`src/rtl/dram_resp_pkg.sv`:
```
// Shared types and default widths for the nibble-wide DRAM responder.
package dram_resp_pkg;

  localparam int ROW_W_DEF = 8;
  localparam int DW_DEF    = 4;
  localparam int REF_W     = 8;

  typedef enum logic [2:0] {
    IDLE    = 3'd0,
    ROW     = 3'd1,
    RD_WAIT = 3'd2,
    RD_HOLD = 3'd3,
    WRITE   = 3'd4,
    CBR     = 3'd5
  } state_t;

endpackage

```
`src/rtl/strobe_sync.sv`:
```
// Synchronizes one active-low strobe and flags its edges on the synchronized level.
// Latency: level after SYNC_STAGES cycles; fall/rise valid in the cycle the new level appears.
// Backpressure: none; free-running sampler.
module strobe_sync #(
  parameter int SYNC_STAGES = 2
) (
  input  logic core_clk,
  input  logic arst_n,
  input  logic pin,
  output logic level,
  output logic fall,
  output logic rise
);

  logic [SYNC_STAGES-1:0] chain;
  logic                   prev;

  // Strobes idle high, so reset fills the chain with the inactive level.
  always_ff @(posedge core_clk or negedge arst_n) begin
    if (!arst_n) begin
      chain <= '1;
      prev  <= 1'b1;
    end else begin
      chain[0] <= pin;
      for (int i = 1; i < SYNC_STAGES; i++) begin
        chain[i] <= chain[i-1];
      end
      prev <= chain[SYNC_STAGES-1];
    end
  end

  assign level = chain[SYNC_STAGES-1];
  assign fall  = prev & ~level;
  assign rise  = ~prev & level;

endmodule

```
`src/rtl/dram_nibble_responder.sv`:
```
// Emulates a 64K x 4 page-mode DRAM on the controller clock, backed by a 1-cycle synchronous block RAM.
// Latency: write strobe SYNC_STAGES cycles after the sampled CAS/WE edge; read data SYNC_STAGES+2 cycles after CAS.
// Backpressure: none; the controller paces every access through its RAS/CAS timing.
module dram_nibble_responder
  import dram_resp_pkg::*;
#(
  parameter int ROW_W       = ROW_W_DEF,
  parameter int DW          = DW_DEF,
  parameter int SYNC_STAGES = 2
) (
  input  logic               CLK_IN,
  input  logic               nRESET,
  input  logic               nDRAM_RAS,
  input  logic               nDRAM_CAS,
  input  logic               nDRAM_WE,
  input  logic [ROW_W-1:0]   DRAM_A,
  input  logic [DW-1:0]      DRAM_D_wr,
  output logic [DW-1:0]      DRAM_D_rd,
  output logic               DRAM_D_oe,
  output logic [2*ROW_W-1:0] MEM_ADDR,
  output logic [DW-1:0]      MEM_WDATA,
  output logic               MEM_WE,
  input  logic [DW-1:0]      MEM_RDATA,
  output logic [REF_W-1:0]   REFRESH_CNT,
  output logic               PROTO_ERR
);

  logic ras_lvl, ras_fall, ras_rise;
  logic cas_lvl, cas_fall, cas_rise;
  logic we_lvl, we_fall, unused_we_rise;

  strobe_sync #(.SYNC_STAGES(SYNC_STAGES)) u_ras_sync (
    .core_clk (CLK_IN),
    .arst_n   (nRESET),
    .pin      (nDRAM_RAS),
    .level    (ras_lvl),
    .fall     (ras_fall),
    .rise     (ras_rise)
  );

  strobe_sync #(.SYNC_STAGES(SYNC_STAGES)) u_cas_sync (
    .core_clk (CLK_IN),
    .arst_n   (nRESET),
    .pin      (nDRAM_CAS),
    .level    (cas_lvl),
    .fall     (cas_fall),
    .rise     (cas_rise)
  );

  strobe_sync #(.SYNC_STAGES(SYNC_STAGES)) u_we_sync (
    .core_clk (CLK_IN),
    .arst_n   (nRESET),
    .pin      (nDRAM_WE),
    .level    (we_lvl),
    .fall     (we_fall),
    .rise     (unused_we_rise)
  );

  // Address and data ride chains of the same depth so they line up with the strobe edges.
  logic [ROW_W-1:0] a_pipe [SYNC_STAGES];
  logic [DW-1:0]    d_pipe [SYNC_STAGES];

  always_ff @(posedge CLK_IN or negedge nRESET) begin
    if (!nRESET) begin
      for (int i = 0; i < SYNC_STAGES; i++) begin
        a_pipe[i] <= '0;
        d_pipe[i] <= '0;
      end
    end else begin
      a_pipe[0] <= DRAM_A;
      d_pipe[0] <= DRAM_D_wr;
      for (int i = 1; i < SYNC_STAGES; i++) begin
        a_pipe[i] <= a_pipe[i-1];
        d_pipe[i] <= d_pipe[i-1];
      end
    end
  end

  logic [ROW_W-1:0] a_s;
  logic [DW-1:0]    d_s;
  assign a_s = a_pipe[SYNC_STAGES-1];
  assign d_s = d_pipe[SYNC_STAGES-1];

  state_t           state;
  logic [ROW_W-1:0] row_q;
  logic             cas_seen;
  logic             col_pend;
  logic             rd_pend;
  logic             cbr_armed;
  logic             col_go;
  logic             err_evt;
  logic             refresh_done;

  // A RAS+CAS fall together latches the column one cycle later if CAS is still low.
  assign col_go       = cas_fall | (col_pend & ~cas_lvl);
  assign err_evt      = (we_fall & ras_lvl) | (cas_fall & ((state == RD_WAIT) | (state == WRITE)));
  assign refresh_done = ((state == ROW) & ~cas_seen) | ((state == CBR) & cbr_armed);

  always_ff @(posedge CLK_IN or negedge nRESET) begin
    if (!nRESET) begin
      state       <= IDLE;
      row_q       <= '0;
      cas_seen    <= 1'b0;
      col_pend    <= 1'b0;
      rd_pend     <= 1'b0;
      cbr_armed   <= 1'b0;
      MEM_ADDR    <= '0;
      MEM_WDATA   <= '0;
      MEM_WE      <= 1'b0;
      DRAM_D_rd   <= '0;
      DRAM_D_oe   <= 1'b0;
      REFRESH_CNT <= '0;
      PROTO_ERR   <= 1'b0;
    end else begin
      MEM_WE <= 1'b0;
      if (err_evt) begin
        PROTO_ERR <= 1'b1;
      end

      if (ras_rise) begin
        if (refresh_done) begin
          REFRESH_CNT <= REFRESH_CNT + REF_W'(1);
        end
        state     <= IDLE;
        DRAM_D_oe <= 1'b0;
        rd_pend   <= 1'b0;
        col_pend  <= 1'b0;
        cbr_armed <= 1'b0;
      end else begin
        unique case (state)
          IDLE: begin
            if (ras_fall && (cas_lvl || cas_fall)) begin
              row_q    <= a_s;
              cas_seen <= 1'b0;
              col_pend <= cas_fall;
              state    <= ROW;
            end else if (cas_fall && ras_lvl) begin
              cbr_armed <= 1'b0;
              state     <= CBR;
            end
          end
          ROW: begin
            col_pend <= 1'b0;
            if (col_go) begin
              MEM_ADDR <= {row_q, a_s};
              cas_seen <= 1'b1;
              if (!we_lvl) begin
                MEM_WE    <= 1'b1;
                MEM_WDATA <= d_s;
                state     <= WRITE;
              end else begin
                rd_pend <= 1'b0;
                state   <= RD_WAIT;
              end
            end
          end
          // First cycle lets the RAM register the address; the second captures its output.
          RD_WAIT: begin
            if (!rd_pend) begin
              rd_pend <= 1'b1;
            end else begin
              rd_pend   <= 1'b0;
              DRAM_D_rd <= MEM_RDATA;
              DRAM_D_oe <= 1'b1;
              state     <= RD_HOLD;
            end
          end
          RD_HOLD: begin
            if (cas_rise) begin
              DRAM_D_oe <= 1'b0;
              state     <= ROW;
            end else if (we_fall) begin
              DRAM_D_oe <= 1'b0;
              MEM_WE    <= 1'b1;
              MEM_WDATA <= d_s;
              state     <= WRITE;
            end
          end
          WRITE: begin
            if (cas_rise) begin
              state <= ROW;
            end
          end
          CBR: begin
            if (ras_fall && !cas_lvl) begin
              cbr_armed <= 1'b1;
            end else if (cas_rise && !cbr_armed) begin
              state <= IDLE;
            end
          end
          default: state <= IDLE;
        endcase
      end
    end
  end

endmodule

```
`config.mk`:
```
export PLATFORM = asap7
export DESIGN_NAME = dram_nibble_responder
export DESIGN_NICKNAME = d
export VERILOG_FILES = /design/src/rtl/dram_resp_pkg.sv /design/src/rtl/strobe_sync.sv /design/src/rtl/dram_nibble_responder.sv
export SDC_FILE = /design/constraint.sdc
export NUM_CORES = 1
export LEC_CHECK = 0
export BUFFER_PORTS_ARGS = -buffer_cell BUFx2_ASAP7_75t_R
export CAP_MARGIN = 20
export CORE_ASPECT_RATIO = 1.2
export CORE_MARGIN = 1
export CORE_UTILIZATION = 40
export CORNER = TC
export CTS_BUF_LIST = BUFx2_ASAP7_75t_R BUFx4_ASAP7_75t_R BUFx8_ASAP7_75t_R
export DETAILED_ROUTE_END_ITERATION = 7
export PLACE_DENSITY = 0.72
export SKIP_CTS_REPAIR_TIMING = 1
export SLEW_MARGIN = 20
export SYNTH_ARGS = -nofsm -noshare
export SYNTH_HDL_FRONTEND = slang
export SYNTH_HIERARCHICAL = 1
export SYNTH_MINIMUM_KEEP_SIZE = 0
export SYNTH_SLANG_ARGS = --single-unit
```
`constraint.sdc`:
```
# times in ps, capacitances in fF
create_clock -name CLK_IN -period 780 [get_ports CLK_IN]
set_input_delay 78 -clock CLK_IN [delete_from_list [all_inputs] [get_ports CLK_IN]]
set_output_delay 78 -clock CLK_IN [all_outputs]
set_load 1 [all_outputs]
```
Yosys cells after proc, flatten, opt, wreduce, memory -nomap -nowiden
Index checks and enable logic that the tools add are counted.
{"block": "totals", "ff_bits": 83, "output_inout_bits": 35}
{"block": "classes", "add_sub_neg": 1, "n_eq_ne": 22, "n_mux": 44, "bitwise_logic": 21, "n_reduce_logical": 25}
{"op": "3-bit 2-to-1 mux", "count": 11}
{"op": "1-bit 2-to-1 mux", "count": 21}
{"op": "3-bit != test (second input constant)", "count": 7}
{"op": "3-bit one-hot mux with 6 select lines", "count": 1}
{"op": "4-bit 2-to-1 mux", "count": 4}
{"op": "3-bit AND reduction", "count": 5}
{"op": "1-bit one-hot mux with 2 select lines", "count": 6}
{"op": "3-bit nonzero test", "count": 4}
{"op": "1-bit bitwise AND", "count": 10}
{"op": "2-bit != test (second input constant)", "count": 5}
{"op": "3-bit by 2-bit != test with 1-bit output (second input constant)", "count": 3}
{"op": "8-bit by 1-bit adder with 8-bit output (second input constant)", "count": 1}
{"op": "4-bit != test (second input constant)", "count": 2}
{"op": "4-bit one-hot mux with 2 select lines", "count": 1}
{"op": "4-bit AND reduction", "count": 2}
{"op": "1-bit inverter", "count": 7}
{"op": "7-bit AND reduction", "count": 1}
{"op": "3-bit by 2-bit equality test with 1-bit output (second input constant)", "count": 2}
{"op": "3-bit equality test (second input constant)", "count": 2}
{"op": "6-bit AND reduction", "count": 1}
{"op": "1-bit logical AND", "count": 4}
{"op": "1-bit bitwise OR", "count": 4}
{"op": "2-bit AND reduction", "count": 2}
{"op": "2-bit nonzero test", "count": 2}
{"op": "4 further kinds", "count": 5}

Logic depth before layout (Yosys ltp)
Gate-level depths: netlist (run 1).
{"block": "depth", "word_depth": 7, "depth_mapped": 9, "ltp_nobuf": 8}

By module
Netlist (run 1), hierarchy kept.
{"mod": "dram_nibble_responder", "instances": 1, "cells_each": 286, "area_each_um2": 46.146, "seq_area_each_um2": 28.052}
{"mod": "strobe_sync", "instances": 3, "cells_each": 8, "area_each_um2": 1.545, "seq_area_each_um2": 1.137}

Worst setup path before layout (run 1)
Ideal clock, no wire load.
{"block": "synth_timing", "path_type": "reg2reg", "startpoint": "register u_ras_sync.chain[1]", "endpoint": "register REFRESH_CNT[7]", "setup_ps": 24.6, "arrival_time_ps": 283.5, "setup_slack_ps": 471.9, "stages_incl_launch_ff": 8, "n_path_buf": 0, "synth_period_minus_slack_ps": 308.1, "path_cell_list": "DFFASRHQNx1 > INVx4 > AND2x4 > INVx1 > OR4x1 > OR5x1 > OR3x1 > XNOR2x1"}
{"block": "synth_via", "elab_chain_len": 2}
{"item": "from (decl)", "line_no": "strobe_sync.sv:15", "rtl": "logic [SYNC_STAGES-1:0] chain;"}
{"item": "from (signal, indexed assignment)", "line_no": "strobe_sync.sv:26", "rtl": "chain[i] <= chain[i-1];"}
{"item": "1-bit bitwise AND", "line_no": "strobe_sync.sv:34", "rtl": "assign rise = ~prev & level;"}
{"item": "named net ras_rise", "line_no": "dram_nibble_responder.sv:28", "rtl": "logic ras_lvl, ras_fall, ras_rise;"}
{"item": "2-bit AND reduction (no source line)"}
{"item": "to (signal assigned)", "line_no": "dram_nibble_responder.sv:122", "rtl": "REFRESH_CNT <= REFRESH_CNT + REF_W'(1);"}
{"item": "to (decl)", "line_no": "dram_nibble_responder.sv:24", "rtl": "output logic [REF_W-1:0] REFRESH_CNT,"}
The timed path passes the listed nets, and every way through them passes these cells.
A chain may end at the register's enable or synchronous reset.

Worst setup path in the final report (run 1)
{"block": "layout_timing", "startpoint": "register state[2]", "endpoint": "register MEM_ADDR[2]"}
{"block": "layout_via", "elab_chain_len": 2}
{"item": "from (decl)", "line_no": "dram_nibble_responder.sv:84", "rtl": "state_t state;"}
{"item": "from (signal assigned)", "line_no": "dram_nibble_responder.sv:101", "rtl": "state <= IDLE;"}
{"item": "from (signal assigned)", "line_no": "dram_nibble_responder.sv:124", "rtl": "state <= IDLE;"}
{"item": "from (signal assigned)", "line_no": "dram_nibble_responder.sv:136", "rtl": "state <= ROW;"}
{"item": "3-bit by 1-bit equality test with 1-bit output", "line_no": "dram_nibble_responder.sv:130", "rtl": "unique case (state)"}
{"item": "3-bit AND reduction (no source line)"}
{"item": "to (signal assigned)", "line_no": "dram_nibble_responder.sv:145", "rtl": "MEM_ADDR <= {row_q, a_s};"}
{"item": "to (decl)", "line_no": "dram_nibble_responder.sv:20", "rtl": "output logic [2*ROW_W-1:0] MEM_ADDR,"}
No other way between the ends.

==> results_dict.tcl, run 1 <==
set metrics [dict create \
    run_status "complete, no violations" \
    m2_length_um 272 \
    num_vias 2940 \
    clk_root_buffer_cell "BUFx4_ASAP7_75t_R" \
    clock_sinks 83 \
    antenna-diode-count 0 \
    num_io_pins 56 \
    cts-htree-levels 3 \
    fin_setup_tns_ps 0 \
    drt_pass1_iterations 3 \
    timing.reg2reg.setup_slack_ps 416 \
    cp.buffers_inverters 1 \
    clk_path_buf_depth 2 \
    count_of_final_max_slew_check_failures 0 \
    max_slew_headroom 0.567 \
    post_synth_inst_count 309 \
    cp_cell_sequence "INVx1 > OR3x1 > NOR2x1 > AND2x2 > OA21x2" \
    critical_path.endpoint_type "flip-flop" \
    grt.total_usage 0.0575 \
    cp_top_family "simple AND/OR/NAND/NOR gates" \
    fin_nets 464 \
    dp_slack_ps 421 \
    post_synth_instance_area_um2 50.6 \
    reg2reg_from "state[2]" \
    worst-endpoint-arrival_ps 411 \
    min_path_type "in2reg" \
    drive_above_1_share 0.302 \
    worst_path_largest_cell_delay_ps 114 \
    fp.dieH_um 14.3 \
    final_critical_delay_including_setup_and_external_delays_ps 364 \
    wl_um 766 \
    hold_violations 0 \
    route.detailed.vias_per_inst 5.47 \
    chipWidth_um 12.3 \
    timing.max_cap.violations 0 \
    timing_worst_slew_pin_value_ps 138 \
    worst_slack_ps 416 \
    setup_viol 0 \
    path_class "reg2reg" \
    cts.reportedPaths.clkPinSlew_ps 25 \
    drc_violation_total_after_the_first_tritonroute_iteration 96 \
    cts_made_buffers 9 \
    layout.filler_cells 670 \
    wl_m4_um 76 \
    wire_per_inst_um 1.43 \
    finalCoreUtilization 0.497 \
    drt.antenna.violating_nets 0 \
    insertion_delay_ps 63 \
    synthToLayoutAreaGrowth_pct 21.6 \
    initial_utilization 0.408 \
    core_area_um2 124 \
    grt_start_max_net_pins 44 \
    worstHoldPathCells 1 \
    floorplan.rows 45 \
    holdPathEnd "a_pipe[11]" \
    dieArea_um2 176 \
    drc 0 \
    grt_pass1_wl_mm 1.31 \
    layout_worst_path_cycle_share 0.467 \
    area.sequential_um2 31.5 \
    maxClockFrequency_ghz 2.75 \
    grt_overflow 0 \
    worstHoldStart "DRAM_A[3]" \
    power_density_nw_per_um2 6380 \
    port-buffer-count 55 \
    mostFrequentLayoutCells "DFFASRHQNx1_ASAP7_75t_R, TIEHIx1_ASAP7_75t_R, INVx1_ASAP7_75t_R" \
    critical_path_required_ps 827 \
    m3_length_um 376 \
    r2r_cells 5 \
    startpoint_class_of_the_critical_path "flip-flop" \
    gpl.final_weighted_congestion 0.546 \
    dp.final_hpwl_um 567 \
    critical_path.max_fanout 32 \
    total_leakage_power_nw 38.2 \
    first_global_vias 2871 \
    timing.critical_path.slowest_stage_cell "DFFASRHQNx1_ASAP7_75t_R" \
    multiInputGateArea_um2 15.2 \
    timing.rr.end "MEM_ADDR[2]" \
    ys.warnings.count 35 \
    fin_worst_skew_ps 3.77 \
    syn_avg_cell_area_um2 0.164 \
    peakVddDrop_mv 1.99 \
    rsz0062_at_grt "false" \
    cts_tree "built" \
]
-- cell type report --
cell class	instances	share of cell area
sequential	83	0.511
clock buffer	12	0.0234
tap	90	0.0426
timing repair buffer	56	0.0668
clock inverter	3	0.00426
multi-input combinational	149	0.247
inverter	61	0.0457
tie	83	0.0590
-- state kept, by name (all words and copies together), names as in the netlist, 2 cells and up --
signal,flops
a_s,8
DRAM_D_rd,4
REFRESH_CNT,8
d_s,4
u_ras_sync/chain,2
state,3
u_cas_sync/chain,2
d_pipe,4
MEM_WDATA,4
u_we_sync/chain,2
row_q,8
a_pipe,8
MEM_ADDR,16
-- metal layers --
metal | vias up | global-route usage | part of all wire
M1 | 1143 | - | -
M2 | 1609 | 0.119 | 0.36
M3 | 144 | 0.111 | 0.49
M4 | 44 | 0.0266 | 0.099
M5 | 0 | 0.0282 | 0.052
M6 | 0 | 0 | 0
M7 | - | 0 | 0
-- power breakdown --
part,leakage [nW],internal (W),total [W],switching (W)
clock,2.10,0.0000354,0.0000765,0.0000411
sequential,14.5,0.000154,0.000180,0.0000256
combinational,21.7,0.0000723,0.000136,0.0000638
total,38.2,0.000262,0.000393,0.000131
-- how the worst max path moves through the flow --
stage | start | end | cells past startpoint
3_3_place_gp | state[2] | MEM_ADDR[2] | 5
6_report | state[2] | MEM_ADDR[2] | 5
4_1_cts | state[2] | MEM_ADDR[2] | 5
5_1_grt | state[2] | MEM_ADDR[2] | 5
2_1_floorplan | u_ras_sync/chain[1] | REFRESH_CNT[7] | 7
3_5_place_dp | state[2] | MEM_ADDR[10] | 5
-- stage by stage --
step | hold WS (ps) | std cells | power (W) | area (µm²)
after floorplan | 46.6 | 388 | 0.000289 | 54.1
after global placement | 46.8 | 522 | 0.000318 | 59.9
after detailed placement | 46.9 | 522 | 0.000320 | 59.9
after CTS | 10.1 | 537 | 0.000396 | 61.6
after global routing | 6.78 | 537 | 0.000408 | 61.6
final | 12.2 | 537 | 0.000393 | 61.6
(Power assumes the default switching activity.)
==> run 2, diff against run 1 <==
- ABC_AREA: default -> 1
- PLACE_DENSITY: 0.72 -> 0.74
- clock period: 780 -> 316 ps (I/O delays scaled with it)
==> results_dict.tcl, run 2 <==
set metrics [dict create \
    run_status "complete, no violations" \
    timing.reg2reg.setup_slack_ps 13 \
    grt.total_usage 0.0597 \
    port-buffer-count 55 \
    startpoint_class_of_the_critical_path "flip-flop" \
    final_critical_delay_including_setup_and_external_delays_ps 303 \
    drc 0 \
    regMostFlops "MEM_ADDR" \
    critical_path.endpoint_type "flip-flop" \
    grt_start_max_net_pins 36 \
    timing.max_cap.violations 0 \
    min_path_type "in2reg" \
    worst-endpoint-arrival_ps 350 \
    setup_viol 0 \
    finalCoreUtilization 0.526 \
    gpl.final_weighted_congestion 0.584 \
    fin_worst_skew_ps 4.01 \
    fp.dieH_um 15.0 \
    dp.final_hpwl_um 679 \
    clock_sinks 83 \
    timing_worst_slew_pin_value_ps 90.8 \
    critical_path_required_ps 363 \
    hold_violations 0 \
    maxClockFrequency_ghz 3.30 \
    mostFrequentLayoutCells "BUFx2_ASAP7_75t_R, DFFASRHQNx1_ASAP7_75t_R, TIEHIx1_ASAP7_75t_R" \
    largest_register_ffs 16 \
    syn_avg_cell_area_um2 0.154 \
    timing.rr.end "MEM_ADDR[6]" \
    count_of_final_max_slew_check_failures 0 \
    drc_violation_total_after_the_first_tritonroute_iteration 73 \
    ys.warnings.count 35 \
    grt_pass1_wl_mm 1.50 \
    drt.antenna.violating_nets 0 \
    initial_utilization 0.411 \
    path_class "reg2reg" \
    worstHoldPathCells 3 \
    grt_overflow 0 \
    post_synth_inst_count 364 \
    fin_nets 586 \
    reg2reg_from "u_cas_sync/chain[1]" \
    cell_mode_on_critical_path "NOR2x2_ASAP7_75t_R" \
    antenna-diode-count 0 \
    cts_tree "built" \
    wire_per_inst_um 1.38 \
    cp_top_family "simple AND/OR/NAND/NOR gates" \
    cp_cell_sequence "INVx4 > NOR2x2 > INVx1 > OAI21x1 > NAND2x2 > NOR2x2 > BUFx3 > NOR2x1 > AO21x1" \
    synthToLayoutAreaGrowth_pct 28.2 \
    wl_um 919 \
    insertion_delay_ps 64 \
    holdPathEnd "DRAM_D_rd[3]" \
    fin_setup_tns_ps 0 \
    chipWidth_um 12.8 \
    r2r_cells 9 \
    final_common_cell "BUFx2_ASAP7_75t_R" \
    cts.reportedPaths.clkPinSlew_ps 27 \
    total_leakage_power_nw 46.6 \
    floorplan.rows 47 \
    worst_path_largest_cell_delay_ps 76 \
    first_global_vias 3297 \
    drive_above_1_share 0.298 \
    critical_path.max_fanout 11 \
    core_area_um2 136 \
    cts-htree-levels 3 \
    multiInputGateArea_um2 19.0 \
    drt_pass1_iterations 4 \
    peakVddDrop_mv 5.69 \
    num_io_pins 56 \
    layout.filler_cells 684 \
    worstHoldStart "MEM_RDATA[3]" \
    max_slew_headroom 0.716 \
    power_density_nw_per_um2 14400 \
    layout_worst_path_cycle_share 0.959 \
    num_vias 3575 \
    clk_path_buf_depth 2 \
    dieArea_um2 192 \
    rsz0062_at_grt "false" \
    cts_made_buffers 9 \
    timing.critical_path.slowest_stage_cell "DFFASRHQNx1_ASAP7_75t_R" \
    area.sequential_um2 31.5 \
    cp.buffers_inverters 3 \
    clk_root_buffer_cell "BUFx4_ASAP7_75t_R" \
    route.detailed.vias_per_inst 5.38 \
    post_synth_instance_area_um2 56.0 \
    fin_hold_ws_ps 3.15 \
]
run 2: report_power, final:
group | switching (W) | total, W | internal [W]
Combinational | 0.000224 | 0.000409 | 0.000185
Clock | 0.000111 | 0.000201 | 0.0000903
Sequential | 0.0000610 | 0.000421 | 0.000360
Total | 0.000396 | 0.00103 | 0.000636
run 2: tightest hold or removal path, delay by kind of cell:
family / cells / cell delay [ps]
buf+inv: 2 / 32
compound gates: 1 / 20
run 2: area by class of cell:
class                           count  share of cell area
Timing Repair Buffer              121               0.125
Tie cell                           83              0.0506
Clock buffer                       12              0.0201
Clock inverter                      4             0.00548
Multi-Input combinational cell    181               0.264
Sequential cell                    83               0.438
Tap cell                           94              0.0382
Inverter                           86              0.0579
run 2: per-layer routing:
metal	GRT usage	up-vias	wire, µm
M4	0.0210	36	70
M5	0.0232	0	34
M1	-	1402	-
M2	0.127	1981	330
M6	0	0	0
M7	0	-	0
M3	0.121	156	484
run 2: worst max path at each step:
stage / startpoint / to / slack [ps] / cells past startpoint
finish: u_cas_sync/chain[1] / MEM_ADDR[6] / 13 / 9
global route: u_cas_sync/chain[1] / MEM_ADDR[3] / 2 / 9
CTS: u_cas_sync/chain[1] / MEM_ADDR[3] / 15 / 9
detailed placement: u_cas_sync/chain[1] / MEM_ADDR[6] / 20 / 9
global placement: u_cas_sync/chain[1] / MEM_ADDR[6] / 26 / 9
floorplan: u_cas_sync/chain[1] / MEM_ADDR[7] / 26 / 9
run 2: per-stage QoR:
stage	power (W)	std cells	setup slack, ps	area (µm²)
after floorplan	0.000741	443	25.9	59.5
after global placement	0.000819	593	25.9	65.9
after detailed placement	0.000827	593	20.2	65.9
after CTS	0.00103	609	14.9	67.8
after global routing	0.00107	664	1.67	71.8
final	0.00103	664	13.0	71.8
==> run 3, diff against run 2 <==
- BUFFER_PORTS_ARGS: -buffer_cell BUFx2_ASAP7_75t_R -> -buffer_cell BUFx3_ASAP7_75t_R
==> results_dict.tcl, run 3 (synthesis results as in run 2) <==
set metrics [dict create \
    wire_per_inst_um 1.36 \
    route.detailed.vias_per_inst 5.32 \
    num_io_pins 56 \
    fp.dieH_um 15.0 \
    maxClockFrequency_ghz 3.43 \
    grt_pass1_wl_mm 1.46 \
    core_area_um2 136 \
    initial_utilization 0.411 \
    floorplan.rows 47 \
    grt.total_usage 0.0575 \
    drive_above_1_share 0.292 \
    run_status "complete, but fails checks" \
    rsz0062_at_grt "false" \
    max_slew_headroom 0.437 \
    dieArea_um2 192 \
    cts_made_buffers 9 \
    drt.antenna.violating_nets 0 \
    non_filler_instances 659 \
    num_vias 3507 \
    min_path_type "in2async" \
    path_class "reg2reg" \
    timing.critical_path.slowest_stage_cell "DFFASRHQNx1_ASAP7_75t_R" \
    chipWidth_um 12.8 \
    setup_viol 0 \
    final_critical_delay_including_setup_and_external_delays_ps 292 \
    fin_hold_ws_ps -0.182 \
    cp.buffers_inverters 3 \
    fin_nets 582 \
    layout.filler_cells 653 \
    peakVddDrop_mv 5.01 \
    grt_overflow 0 \
    clk_path_buf_depth 2 \
    cp_cell_sequence "INVx4 > NOR2x2 > INVx1 > OAI21x1 > NAND2x2 > NOR2x2 > BUFx6f > NAND2x1 > OA21x2" \
    fin_setup_tns_ps 0 \
    critical_path_required_ps 362 \
    regMostFlops "MEM_ADDR" \
    total_leakage_power_nw 48.4 \
    finalPower_w 0.00102 \
    worst-endpoint-arrival_ps 338 \
    hold_violations 1 \
    finalCoreUtilization 0.528 \
    drc_violation_total_after_the_first_tritonroute_iteration 77 \
    layout_worst_path_cycle_share 0.923 \
    largest_register_ffs 16 \
    wl_um 898 \
    insertion_delay_ps 64 \
    clk_root_buffer_cell "BUFx4_ASAP7_75t_R" \
    violations "hold timing" \
    port-buffer-count 55 \
    grt_start_max_net_pins 52 \
    mostFrequentLayoutCells "DFFASRHQNx1_ASAP7_75t_R, TIEHIx1_ASAP7_75t_R, INVx1_ASAP7_75t_R" \
    cts.reportedPaths.clkPinSlew_ps 27 \
    count_of_final_max_slew_check_failures 0 \
    cts-htree-levels 3 \
    first_global_vias 3282 \
    dp.final_hpwl_um 659 \
    cell_mode_on_critical_path "NOR2x2_ASAP7_75t_R" \
    timing.max_cap.violations 0 \
    startpoint_class_of_the_critical_path "flip-flop" \
    drc 0 \
    antenna-diode-count 0 \
    drt_pass1_iterations 3 \
    critical_path.max_fanout 18 \
    clock_sinks 83 \
    synthToLayoutAreaGrowth_pct 28.5 \
    worst_path_largest_cell_delay_ps 77 \
    placed_cells 591 \
    cp_top_family "flip-flops" \
    critical_path.endpoint_type "flip-flop" \
    timing_worst_slew_pin_value_ps 180 \
    cts_tree "built" \
    gpl.final_weighted_congestion 0.576 \
    fin_worst_skew_ps 4.50 \
    power_density_nw_per_um2 14200 \
]
==> run 3: changes by cell type in the layout (fill, tap and decap cells not counted) <==
cell / change
BUFx2_ASAP7_75t_R: -56
BUFx3_ASAP7_75t_R: +50
BUFx8_ASAP7_75t_R: -3
BUFx6f_ASAP7_75t_R: +2
INVx2_ASAP7_75t_R: +1
INVx3_ASAP7_75t_R: +1
INVx4_ASAP7_75t_R: +1
INVx5_ASAP7_75t_R: -1
==> run 3: cell type report <==
type	count	area, µm²	share of cell area
tie	83	3.63	0.0504
clock inverter	6	0.510	0.00709
sequential	83	31.5	0.437
multi-input combinational	181	19.0	0.264
tap	94	2.74	0.0381
timing repair buffer	117	9.58	0.133
inverter	86	4.16	0.0577
clock buffer	9	0.919	0.0128
==> run 3: where the power goes <==
group          total, W  switching (W)  internal, W
clock network  0.000171       0.000111    0.0000604
logic          0.000428       0.000226     0.000202
registers      0.000420      0.0000599     0.000360
==> run 3: worst register-to-register path, stage delays in order (launching register included) <==
cell and delay, ps:
DFFASRHQNx1_ASAP7_75t_R 77, INVx4_ASAP7_75t_R 21, NOR2x2_ASAP7_75t_R 17, INVx1_ASAP7_75t_R 22
OAI21x1_ASAP7_75t_R 27, NAND2x2_ASAP7_75t_R 22, NOR2x2_ASAP7_75t_R 19, BUFx6f_ASAP7_75t_R 30
NAND2x1_ASAP7_75t_R 17, OA21x2_ASAP7_75t_R 23
==> run 3: routing by layer <==
metal / vias up / global-route usage / part of all wire / routed length [µm]
M7: - / 0 / 0 / 0
M3: 147 / 0.121 / 0.54 / 487
M4: 35 / 0.0191 / 0.068 / 61
M5: 0 / 0.0215 / 0.031 / 28
M2: 1932 / 0.119 / 0.36 / 321
M1: 1393 / - / - / -
M6: 0 / 0 / 0 / 0
==> run 3: worst paths after layout <==
kind                                           from            endpoint  cells after the start  slack [ps]
worst max-delay path            u_cas_sync/chain[1]         MEM_ADDR[7]                      9          24
worst min-delay path                         nRESET              d_s[0]                      2        -0.2
worst max register to register  u_cas_sync/chain[1]         MEM_ADDR[7]                      9          24
worst min register to register   u_we_sync/chain[0]  u_we_sync/chain[1]                      1          42
max in group asynchronous                    nRESET        MEM_ADDR[14]                      3         196
min in group CLK_IN                    MEM_RDATA[2]        DRAM_D_rd[2]                      3           3
==> run 3: per-stage QoR <==
step           instance area [µm²]  setup slack, ps
2_1_floorplan                 59.5             25.9
3_3_place_gp                  66.7             37.3
4_1_cts                       68.1             25.8
5_1_grt                       72.0             15.3
3_5_place_dp                  66.7             32.6
6_report                      72.0             24.2
